<file path="src/rtl/cfg_bank_arbiter_if.sv">
// Requester-side bus of cfg_bank_arbiter: per-requester req/we/addr/wdata in,
// one-hot ack/err pulses and shared read-back data out.
interface cfg_bank_arbiter_if #(
  parameter int unsigned NUM_REQ = 2,
  parameter int unsigned ADDR_W  = 3,
  parameter int unsigned DATA_W  = 16
);
  logic [NUM_REQ-1:0]        req;
  logic [NUM_REQ-1:0]        we;
  logic [NUM_REQ*ADDR_W-1:0] addr;
  logic [NUM_REQ*DATA_W-1:0] wdata;
  logic [NUM_REQ-1:0]        ack;
  logic [NUM_REQ-1:0]        err;
  logic [DATA_W-1:0]         rdata;

  modport master (output req, we, addr, wdata, input  ack, err, rdata);
  modport slave  (input  req, we, addr, wdata, output ack, err, rdata);
endinterface

</file>
<file path="src/rtl/cfg_bank_arbiter.sv">
// Round-robin arbiter sharing the 8x16 config register bank between NUM_REQ requesters.
// Optional write protection of addr >= PROT_BASE for requesters 1.. via CFG_BANK_ARB_WRPROT_EN.
module cfg_bank_arbiter #(
  parameter int unsigned NUM_REQ   = 2,
  parameter int unsigned ADDR_W    = 3,
  parameter int unsigned DATA_W    = 16,
  parameter int unsigned PROT_BASE = 6
) (
  input  logic              clk,
  input  logic              reset,
  cfg_bank_arbiter_if.slave req_if,
  output logic              busy,
  output logic              bank_write,
  output logic [ADDR_W-1:0] bank_addr,
  output logic [DATA_W-1:0] bank_data_in,
  input  logic [DATA_W-1:0] bank_data_out
);

  localparam int unsigned IDX_W = (NUM_REQ > 2) ? 2 : 1;

  if (NUM_REQ < 2 || NUM_REQ > 4) begin : g_bad_num_req
    $error("cfg_bank_arbiter: NUM_REQ must be 2..4");
  end
  if (PROT_BASE >= (1 << ADDR_W)) begin : g_bad_prot_base
    $error("cfg_bank_arbiter: PROT_BASE outside the bank");
  end

  typedef enum logic [1:0] {IDLE, GRANT, DONE} state_t;

  state_t             state;
  logic [IDX_W-1:0]   rr_ptr;
  logic [IDX_W-1:0]   owner;
  logic [IDX_W-1:0]   next_ptr;
  logic [NUM_REQ-1:0] ack_q;
  logic [DATA_W-1:0]  rdata_q;

  logic               sel_valid;
  logic [IDX_W-1:0]   sel_idx;
  logic [IDX_W-1:0]   cand;
  logic               sel_we;
  logic [ADDR_W-1:0]  sel_addr;
  logic [DATA_W-1:0]  sel_wdata;

  // Offsets are scanned from farthest to nearest so the nearest set bit from rr_ptr wins.
  always_comb begin
    sel_valid = 1'b0;
    sel_idx   = '0;
    cand      = '0;
    sel_we    = 1'b0;
    sel_addr  = '0;
    sel_wdata = '0;
    for (int unsigned i = 0; i < NUM_REQ; i++) begin
      cand = IDX_W'((32'(rr_ptr) + NUM_REQ - 1 - i) % NUM_REQ);
      if (req_if.req[cand]) begin
        sel_valid = 1'b1;
        sel_idx   = cand;
      end
    end
    for (int unsigned i = 0; i < NUM_REQ; i++) begin
      if (sel_idx == IDX_W'(i)) begin
        sel_we    = req_if.we[i];
        sel_addr  = req_if.addr[i*ADDR_W +: ADDR_W];
        sel_wdata = req_if.wdata[i*DATA_W +: DATA_W];
      end
    end
  end

  assign next_ptr = (owner == IDX_W'(NUM_REQ - 1)) ? '0 : owner + 1'b1;

`ifdef CFG_BANK_ARB_WRPROT_EN
  logic               sel_blocked;
  logic               blocked_q;
  logic [NUM_REQ-1:0] err_q;

  assign sel_blocked = sel_we && (sel_idx != '0) && (32'(sel_addr) >= PROT_BASE);
  assign req_if.err  = err_q;
`else
  assign req_if.err  = '0;
`endif

  always_ff @(posedge clk or negedge reset) begin
    if (!reset) begin
      state        <= IDLE;
      rr_ptr       <= '0;
      owner        <= '0;
      ack_q        <= '0;
      rdata_q      <= '0;
      busy         <= 1'b0;
      bank_write   <= 1'b0;
      bank_addr    <= '0;
      bank_data_in <= '0;
`ifdef CFG_BANK_ARB_WRPROT_EN
      blocked_q    <= 1'b0;
      err_q        <= '0;
`endif
    end else begin
      ack_q <= '0;
`ifdef CFG_BANK_ARB_WRPROT_EN
      err_q <= '0;
`endif
      case (state)
        IDLE: begin
          if (sel_valid) begin
            owner        <= sel_idx;
            bank_addr    <= sel_addr;
            bank_data_in <= sel_wdata;
`ifdef CFG_BANK_ARB_WRPROT_EN
            bank_write   <= sel_we && !sel_blocked;
            blocked_q    <= sel_blocked;
`else
            bank_write   <= sel_we;
`endif
            busy         <= 1'b1;
            state        <= GRANT;
          end
        end
        GRANT: begin
          bank_write <= 1'b0;
          state      <= DONE;
        end
        DONE: begin
          // Bank read port is registered, so its output already shows the post-write value here.
          rdata_q      <= bank_data_out;
          ack_q[owner] <= 1'b1;
`ifdef CFG_BANK_ARB_WRPROT_EN
          err_q[owner] <= blocked_q;
`endif
          rr_ptr       <= next_ptr;
          busy         <= 1'b0;
          state        <= IDLE;
        end
        default: state <= IDLE;
      endcase
    end
  end

  assign req_if.ack   = ack_q;
  assign req_if.rdata = rdata_q;

endmodule

</file>
<file path="src/flat_wrapper.sv">
// flat-port wrapper written by rule: the top's interface ports become plain ports
module cfg_bank_arbiter_flat 
#(
  parameter int unsigned NUM_REQ   = 2,
  parameter int unsigned ADDR_W    = 3,
  parameter int unsigned DATA_W    = 16,
  parameter int unsigned PROT_BASE = 6
)
  (clk, reset, busy, bank_write, bank_addr, bank_data_in, bank_data_out, req_if_req, req_if_we, req_if_addr, req_if_wdata, req_if_ack, req_if_err, req_if_rdata);
  cfg_bank_arbiter_if #(.NUM_REQ(NUM_REQ), .ADDR_W(ADDR_W), .DATA_W(DATA_W)) req_if_i ();
  input  logic clk;
  input  logic reset;
  output logic busy;
  output logic bank_write;
  output logic [ADDR_W-1:0] bank_addr;
  output logic [DATA_W-1:0] bank_data_in;
  input  logic [DATA_W-1:0] bank_data_out;
  input wire logic [$bits(req_if_i.req)-1:0] req_if_req;
  input wire logic [$bits(req_if_i.we)-1:0] req_if_we;
  input wire logic [$bits(req_if_i.addr)-1:0] req_if_addr;
  input wire logic [$bits(req_if_i.wdata)-1:0] req_if_wdata;
  output wire logic [$bits(req_if_i.ack)-1:0] req_if_ack;
  output wire logic [$bits(req_if_i.err)-1:0] req_if_err;
  output wire logic [$bits(req_if_i.rdata)-1:0] req_if_rdata;
  assign req_if_i.req = req_if_req;
  assign req_if_i.we = req_if_we;
  assign req_if_i.addr = req_if_addr;
  assign req_if_i.wdata = req_if_wdata;
  assign req_if_ack = req_if_i.ack;
  assign req_if_err = req_if_i.err;
  assign req_if_rdata = req_if_i.rdata;
  cfg_bank_arbiter #(.NUM_REQ(NUM_REQ), .ADDR_W(ADDR_W), .DATA_W(DATA_W), .PROT_BASE(PROT_BASE)) u_core (.clk(clk), .reset(reset), .req_if(req_if_i), .busy(busy), .bank_write(bank_write), .bank_addr(bank_addr), .bank_data_in(bank_data_in), .bank_data_out(bank_data_out));
endmodule
</file>
<file path="config.mk">
export PLATFORM = ihp-sg13g2
export DESIGN_NAME = cfg_bank_arbiter_flat
export DESIGN_NICKNAME = d
export VERILOG_FILES = /design/src/rtl/cfg_bank_arbiter_if.sv /design/src/rtl/cfg_bank_arbiter.sv /design/src/flat_wrapper.sv
export SDC_FILE = /design/constraint.sdc
export NUM_CORES = 1
export LEC_CHECK = 0
export ABC_AREA = 0
export ABC_CLOCK_PERIOD_IN_PS = 950
export BUFFER_PORTS_ARGS = -buffer_cell sg13g2_buf_2
export CORE_MARGIN = 20
export CORE_UTILIZATION = 32
export DETAILED_ROUTE_END_ITERATION = 6
export SLEW_MARGIN = 20
export SYNTH_ARGS = -nofsm -noshare
export SYNTH_HDL_FRONTEND = slang
export SYNTH_SLANG_ARGS = --single-unit
</file>
<file path="constraint.sdc">
create_clock -name clk -period 0.95 [get_ports clk]
set_input_delay 0.19 -clock clk [delete_from_list [all_inputs] [get_ports clk]]
set_output_delay 0.19 -clock clk [all_outputs]
set_load 0.01 [all_outputs]
</file>
==> impl_metrics.toml, run 1 <==
[outcome]
status = "finished clean"

[synth]
yosysSeqAreaShare_pct = 61.5
synthSimpleGateAreaFrac_pct = 3.92
synth_compound_gate_area_share_pct = 1.11
ys_warn_count = 1
synth_area_um2 = 3430
synth_xor_area_share_pct = 0
syn_inst = 128
ys_seq_elements = 43
muxShareOfSynthArea_pct = 29.2
synth_top_area_cell = "dfrbpq_1"
synth_comb_area_leader = "multiplexers"
synth_cell_types = 19
avgSynthCellArea_um2 = 26.8
synth_top_cell_area_share_pct = 61.5
synth.area.top_cells = "dfrbpq_1, mux2_1, buf_8"

[die]
core_um2 = 10100
fp.dieArea_um2 = 20600
die_y_um = 143
rows = 26
num_tap_cells = 0
initial_core_util_pct = 33.8
die_w_um = 143
boundaryPins = 101

[global_route]
grt_max_degree = 9
grt-ovfl-total = 0
grt_usage_pct = 5.09
grt_pass1_vias = 1548
grt_pass1_wl_um = 10800
antenna_found_initial = 0

[sta]
worst_hold_slack_ns = 0.151
skew_ns = 0.00203
drv_fanout = 0
hold_viol_final = 0
setup_viol = 0
max_slew_margin_pct = 91.1
fin_crit_sh_pct = 94.5
maxSlewViolCount = 0
fmax_mhz = 1110
fin_crit_ns = 0.898
tightest_slew_ns = 0.222

[worst_setup_path]
critical_path_required_ns = 1.06
crit_fanout = 4
critPathLaunchType = "flip-flop"
end_kind = "flip-flop"
worstPathArrival_ns = 1.01
worstSetupPathType = "reg -> reg"

[clock_tree]
cts_tree = "built"
h-tree-depth = 3
clk_pin_slew_ns = 0.04
clkSinkCount = 43
clock_path_buffers = 2
cts_buffers = 9
worstSkewPairLatency_ns = 0.23
cts_root_buf = "buf_4"
holdBufCountCts = 0

[placed_design]
gp_congestion = 0.595
port_buffers = 98
place_inst = 244
place_hpwl_um = 6340

[drt]
vias = 1346
wl_per_cell_um = 29.5
first_iter_violations = 35
routed_via_density = 5.22
drt-total-wl_um = 7600
drcViolationCount = 0
drt_pre_antenna_iters = 4
ant_nets = 0

[cells_and_area]
final_cell_mix = "buf_2, mux2_1, dfrbpq_1"
mostFrequentLayoutCell = "buf_2"
synthToLayoutAreaGrowth_pct = 36.1
drive_gt1_share_pct = 47.7
final_cells = 258
multi_input_area_um2 = 1180
diodes = 0
register_area_um2 = 2110
fillerInstances = 596
nets = 315

[pwr]
ir_drop_v = 0.0122
leakage_uw = 0.376
powerDensity_nw_per_um2 = 1530

[worst_hold_path]
hold_path.class = "in -> reg"

[run]
max_cap_violations = 0
[registers in the layout, summed over array words and instances (netlist names)]
name                 flops
u_core.bank_write        1
u_core.bank_data_in     16
u_core.owner             1
u_core.req_if.rdata     16
u_core.req_if.ack        2
u_core.state             2
u_core.rr_ptr            1
u_core.busy              1
u_core.bank_addr         3
[cell families (layout without fill, tap and decap cells)]
| kind of cell | after synthesis | in the layout |
|---|---|---|
| flops | 43 | 43 |
| mux | 55 | 55 |
| other cells | 1 | 2 |
| compound gates | 4 | 4 |
| simple gates | 15 | 15 |
| buf+inv | 10 | 139 |
[per-stage QoR]
| stage | power [uW] | instance area (um2) | setup TNS (ns) | util, % | setup WS [ns] |
|---|---|---|---|---|---|
| floorplan | 5330 | 3430 | 0 | - | 0.152 |
| global placement | 6370 | 4460 | -0.0814 | 44.0 | -0.0103 |
| detailed placement | 6400 | 4460 | -0.317 | 44.0 | -0.0431 |
| CTS | 7180 | 4630 | 0 | 45.6 | 0.000752 |
| global route | 7470 | 4660 | -0.0108 | 46.0 | -0.00669 |
| finish | 7120 | 4660 | 0 | 46.0 | 0.0521 |
[final timing paths]
path | startpoint | slack [ns] | depth (start not counted) | to
worst max-delay path | u_core.rr_ptr$_DFFE_PN0P_ | 0.05 | 5 | u_core.bank_data_in[15]$_DFFE_PN0P_
worst min-delay path | bank_data_out[0] | 0.15 | 2 | u_core.req_if.rdata[0]$_DFFE_PN0P_
worst max register to register | u_core.rr_ptr$_DFFE_PN0P_ | 0.05 | 5 | u_core.bank_data_in[15]$_DFFE_PN0P_
worst min register to register | u_core.owner$_DFFE_PN0P_ | 0.27 | 1 | u_core.req_if.ack[1]$_DFF_PN0_
max in group asynchronous | reset | 0.45 | 3 | u_core.bank_data_in[0]$_DFFE_PN0P_
min in group asynchronous | reset | 0.19 | 1 | u_core.bank_data_in[9]$_DFFE_PN0P_
[where the power goes]
part	total, uW	internal (uW)	switching (uW)
clock	759	364	396
sequential	3960	3680	278
combinational	2400	1480	921
[layout make-up]
type                       instances  share of cell area (%)
sequential                        43                    45.2
timing repair buffer             123                    25.5
multi-input combinational         74                    25.3
clock buffer                       9                    2.80
clock inverter                     5                   0.584
inverter                           2                   0.350
tie                                2                   0.311
[what timing repair did]
action | CTS | global route
endpoints found under the setup margin | 7 | 26
setup buffers | 0 | 0
pin swaps | 0 | 1
gates resized for setup | 1 | 6
[critical path: stages (launching register included)]
cell and delay, ns:
dfrbpq_1 0.18, nand2b_2 0.12, nand2_2 0.08, buf_4 0.13, mux2_1 0.17, mux2_1 0.11
[synthesized netlist by cell type, drive strengths merged]
cell type and number:
nand2b 2, nor2 5, buf 8, inv 2
o21ai 3, and2 3, nand3 1, a22oi 1
nor3 1, dfrbpq 43, nor2b 2, mux2 55
nand2 1, tielo 1
[metal layers]
layer / vias to the layer above / global-route usage [%] / wire [um]
Metal2: 609 / 11.6 / 3770
Metal5: - / 0 / 0
Metal4: 0 / 0 / 0
Metal3: 0 / 9.01 / 3830
Metal1: 737 / - / -
Note: power is estimated with default switching activity, not from simulation.
==> run 2: changes to the inputs <==
- BUFFER_PORTS_ARGS: -buffer_cell sg13g2_buf_2 -> not set
- DONT_BUFFER_PORTS: not set -> 1
==> run 2 against run 1 <==
  * Sequential share of layout area up 12 points
  * Clock-buffer cell count unchanged
  * First-iteration DRC count grew 31%
  * Register-to-register slack barely moved
  * Combinational power shrank 37%
==> impl_metrics.toml, run 2 (synthesis gave the netlist of run 1 again) <==
[outcome]
status = "finished clean"

[worst_setup_path]
path_cells = "nor2_2, nand2b_1, inv_2, buf_8, buf_8, mux2_1"
cpMostUsedCell = "buf_8"
crit_cells = 6
cpMaxStageDelayCell = "dfrbpq_1"
max_stage_delay_ns = 0.22
worstSetupPathType = "reg -> reg"
worstPathArrival_ns = 1.00
critical_path_required_ns = 1.06
cpLargestDelayFamily = "buffers and inverters"
end_kind = "flip-flop"
r2r_cells = 6
crit_fanout = 8
worst-path-buf-inv = 3
critPathLaunchType = "flip-flop"

[pwr]
leakage_uw = 0.426
ir_drop_v = 0.0174
total_power_uw = 6560
powerDensity_nw_per_um2 = 1780

[die]
die_w_um = 143
core_um2 = 10100
boundaryPins = 101
initial_core_util_pct = 33.8
die_y_um = 143
fp.dieArea_um2 = 20600
num_tap_cells = 0
rows = 26

[cells_and_area]
nets = 205
mostFrequentLayoutCell = "mux2_1"
diodes = 0
drive_gt1_share_pct = 14.9
final_cell_mix = "mux2_1, dfrbpq_1, buf_4"
register_area_um2 = 2110
multi_input_area_um2 = 1180
synthToLayoutAreaGrowth_pct = 7.63
fillerInstances = 634
fin_util_pct = 36.4

[placed_design]
gp_congestion = 0.612
place_hpwl_um = 5430
place_ws_ns = -0.0235
port_buffers = 0

[clock_tree]
h-tree-depth = 3
clk_pin_slew_ns = 0.05
cts_buffers = 9
clock_path_buffers = 2
cts_tree = "built"
worstSkewPairLatency_ns = 0.23
clkSinkCount = 43
cts_root_buf = "buf_4"

[sta]
tightest_slew_ns = 0.112
maxSlewViolCount = 0
setup_ws_ns = 0.0557
drv_fanout = 0
fin_setup_tns_ns = 0
worst_hold_slack_ns = 0.0631
max_slew_margin_pct = 95.5
fmax_mhz = 1120
setup_viol = 0
fin_crit_sh_pct = 94.1
rsz0062_at_grt = "no"
fin_crit_ns = 0.894
skew_ns = 0.00532
hold_viol_final = 0

[drt]
routed_via_density = 6.66
drt-total-wl_um = 6730
wl_per_cell_um = 45.5
drcViolationCount = 0
ant_nets = 0
first_iter_violations = 46
drt_pre_antenna_iters = 2
vias = 985

[global_route]
grt-ovfl-total = 0
antenna_found_initial = 0
grt_pass1_wl_um = 9530
grt_usage_pct = 4.61
grt_max_degree = 44
grt_pass1_vias = 1122

[run]
max_cap_violations = 0

[worst_hold_path]
hold_path.class = "in -> async"
-- run 2: timing repair --
action,4_1_cts,5_1_grt
gates resized for setup,4,1
setup buffers,0,5
hold buffers,0,0
pin swaps,0,1
setup endpoints to repair,18,16
-- run 2: metrics by stage --
step	std cells	instance area [um2]
final	148	3690
after global routing	148	3690
after CTS	143	3650
after detailed placement	129	3460
after global placement	129	3460
after floorplan	129	3430
-- run 2: cell type report --
cell class | instances | area share (%)
clock buffers | 9 | 3.54
inverters | 2 | 0.344
flip-flops and latches | 43 | 57.1
repair buffers | 13 | 5.86
multi-input cells | 74 | 32.0
clock inverters | 5 | 0.738
tie cells | 2 | 0.394
-- run 2: layer usage --
| metal | vias up | wire length [um] | GRT usage (%) |
|---|---|---|---|
| Metal1 | 518 | - | - |
| Metal2 | 465 | 3350 | 10.9 |
| Metal5 | - | 0 | 0 |
| Metal3 | 2 | 3370 | 7.88 |
| Metal4 | 0 | 17 | 0 |
-- run 2: worst paths after layout --
path                                                 endpoint  slack [ns]                         from
setup / recovery           u_core.bank_data_in[5]$_DFFE_PN0P_        0.06  u_core.state[0]$_DFFE_PN0P_
hold / removal                      u_core.rr_ptr$_DFFE_PN0P_        0.06                        reset
setup reg to reg           u_core.bank_data_in[5]$_DFFE_PN0P_        0.06  u_core.state[0]$_DFFE_PN0P_
hold reg to reg                u_core.req_if.ack[1]$_DFF_PN0_        0.28     u_core.owner$_DFFE_PN0P_
max in group asynchronous  u_core.req_if.rdata[3]$_DFFE_PN0P_        0.86                        reset
min in group clk                     u_core.owner$_DFFE_PN0P_        0.08                req_if_req[1]
-- run 2: power breakdown --
part | internal (uW) | switching, uW | total [uW]
Combinational | 1050 | 462 | 1520
Sequential | 3690 | 600 | 4290
Clock | 363 | 391 | 754
==> run 3: changes to the inputs <==
- RECOVER_POWER: not set -> 100
==> run 3 against run 2 <==
  * Die area stayed put
  * Final cell count unchanged
  * Clock-buffer cell count stayed put
  * Sequential power is essentially flat
  * Global-route usage stayed put
  * Fmax is the same
  * Register-to-register slack is essentially flat
  * Setup slack about the same
  * Critical path depth is the same
  * Design area decreased by 0.59%
  * Critical endpoint unchanged
==> impl_metrics.toml, run 3 (synthesis gave the netlist of run 1 again) <==
[worst_setup_path]
cpMostUsedCell = "buf_8"
critical_path_required_ns = 1.06
worstPathArrival_ns = 1.00
max_stage_delay_ns = 0.22
r2r_setup_slack_ns = 0.06
crit_fanout = 8
r2r_cells = 6
worstSetupPathType = "reg -> reg"
path_cells = "nor2_2, nand2b_1, inv_2, buf_8, buf_8, mux2_1"
critPathLaunchType = "flip-flop"
r2r-start = "u_core.state[0]$_DFFE_PN0P_"
r2r-end = "u_core.bank_data_in[5]$_DFFE_PN0P_"
cpMaxStageDelayCell = "dfrbpq_1"
end_kind = "flip-flop"

[die]
rows = 26
core_um2 = 10100
die_w_um = 143
boundaryPins = 101
num_tap_cells = 0
fp.dieArea_um2 = 20600
die_y_um = 143
initial_core_util_pct = 33.8

[clock_tree]
cts_tree = "built"
cts_buffers = 9
worstSkewPairLatency_ns = 0.23
clk_pin_slew_ns = 0.05
cts_root_buf = "buf_4"
clkSinkCount = 43
holdBufCountCts = 0
h-tree-depth = 3
clock_path_buffers = 2

[pwr]
powerDensity_nw_per_um2 = 1780
combPwrFrac_pct = 22.7
total_power_uw = 6520
switchingPower_uw = 1450
sw_frac_of_total_pct = 22.2
ir_drop_v = 0.0174
clkPwrFrac_pct = 11.6
leakage_uw = 0.426
p_int_uw = 5080
pwr-share-seq_pct = 65.8

[cells_and_area]
mostFrequentLayoutCell = "mux2_1"
final_cell_mix = "mux2_1, dfrbpq_1, buf_4"
drive_gt1_share_pct = 14.9
nets = 205
diodes = 0
synthToLayoutAreaGrowth_pct = 6.99
fin_util_pct = 36.1
fillerInstances = 636
fin_area_um2 = 3670

[sta]
setup_ws_ns = 0.0557
fin_crit_ns = 0.894
skew_ns = 0.00532
tightest_slew_ns = 0.112
rsz0062_at_grt = "no"
setup_viol = 0
maxSlewViolCount = 0
max_slew_margin_pct = 95.5
fin_setup_tns_ns = 0
fmax_mhz = 1120
fin_crit_sh_pct = 94.1
hold_viol_final = 0
drv_fanout = 0

[drt]
ant_nets = 0
drcViolationCount = 0
wl_metal4_um = 17
vias = 985
wl_metal3_um = 3370
drt_pre_antenna_iters = 2
routed_via_density = 6.66
drt-total-wl_um = 6760
wirelength_metal2_um = 3370
wl_per_cell_um = 45.7
first_iter_violations = 39

[global_route]
grt_max_degree = 44
grt_busiest_layer = "Metal2"
grt_pass1_vias = 1122
use_metal2_pct = 10.9
grt-ovfl-total = 0
antenna_found_initial = 0
grt_pass1_wl_um = 9530
grt_usage_pct = 4.61
grt_util_metal3_pct = 7.88
gr-usage-metal4_pct = 0

[outcome]
status = "finished clean"

[placed_design]
port_buffers = 0
place_area_um2 = 3460
place_hpwl_um = 5430
gp_congestion = 0.612
place_ws_ns = -0.0235

[run]
max_cap_violations = 0

[worst_hold_path]
hold_path.class = "in -> async"
==> run 3: changes by cell type in the layout (fill, tap and decap cells not counted) <==
cell    change
buf_8       +1
buf_16      -1
==> run 3: power groups by stage <==
stage | Sequential, uW | Clock, uW | Combinational, uW
after floorplan | 4110 | 0 | 1220
after global placement | 4330 | 0 | 1420
after detailed placement | 4340 | 0 | 1480
after CTS | 4330 | 794 | 1510
after global routing | 4380 | 854 | 1600
final | 4290 | 754 | 1480
==> run 3: worst max-delay path: cells and delay by family, from the launching register on <==
family	cells	cell delay [ns]
buffers and inverters	3	0.23
flip-flops	1	0.22
AND/OR/NAND/NOR	2	0.17
multiplexers	1	0.16
==> run 3: metrics by stage <==
step	std cells	hold WS (ns)
3_3_place_gp	129	0.261
4_1_cts	143	0.0700
6_report	148	0.0630
3_5_place_dp	129	0.264
5_1_grt	148	0.0477
2_1_floorplan	129	0.251
==> run 3: area by class of cell <==
class / instances / area, um2 / area share (%)
tie: 2 / 14.5 / 0.396
multi-input combinational: 74 / 1180 / 32.2
inverter: 2 / 12.7 / 0.347
clock buffer: 9 / 131 / 3.56
timing repair buffer: 13 / 194 / 5.30
clock inverter: 5 / 27.2 / 0.743
sequential: 43 / 2110 / 57.5
==> run 3: what timing repair did <==
action                                 4_1_cts  5_1_grt
endpoints found under the hold margin        0        0
setup buffers                                0        5
pin swaps                                    0        1
setup endpoints to repair                   18       16
gates resized for setup                      4        1
==> run 3: how the worst max path moves through the flow <==
stage | end | startpoint | slack, ns
2_1_floorplan | u_core.bank_addr[0]$_DFFE_PN0P_ | u_core.rr_ptr$_DFFE_PN0P_ | 0.15
3_3_place_gp | u_core.bank_addr[0]$_DFFE_PN0P_ | u_core.rr_ptr$_DFFE_PN0P_ | 0.03
3_5_place_dp | u_core.bank_addr[2]$_DFFE_PN0P_ | u_core.rr_ptr$_DFFE_PN0P_ | -0.02
4_1_cts | u_core.bank_data_in[5]$_DFFE_PN0P_ | u_core.rr_ptr$_DFFE_PN0P_ | 0.008
5_1_grt | u_core.bank_data_in[5]$_DFFE_PN0P_ | u_core.state[0]$_DFFE_PN0P_ | 0.01
6_report | u_core.bank_data_in[5]$_DFFE_PN0P_ | u_core.state[0]$_DFFE_PN0P_ | 0.06
==> run 3: metal layers <==
| layer | part of all wire, % | vias up |
|---|---|---|
| Metal5 | 0 | - |
| Metal2 | 50 | 465 |
| Metal1 | - | 518 |
| Metal3 | 50 | 2 |
| Metal4 | 0.25 | 0 |
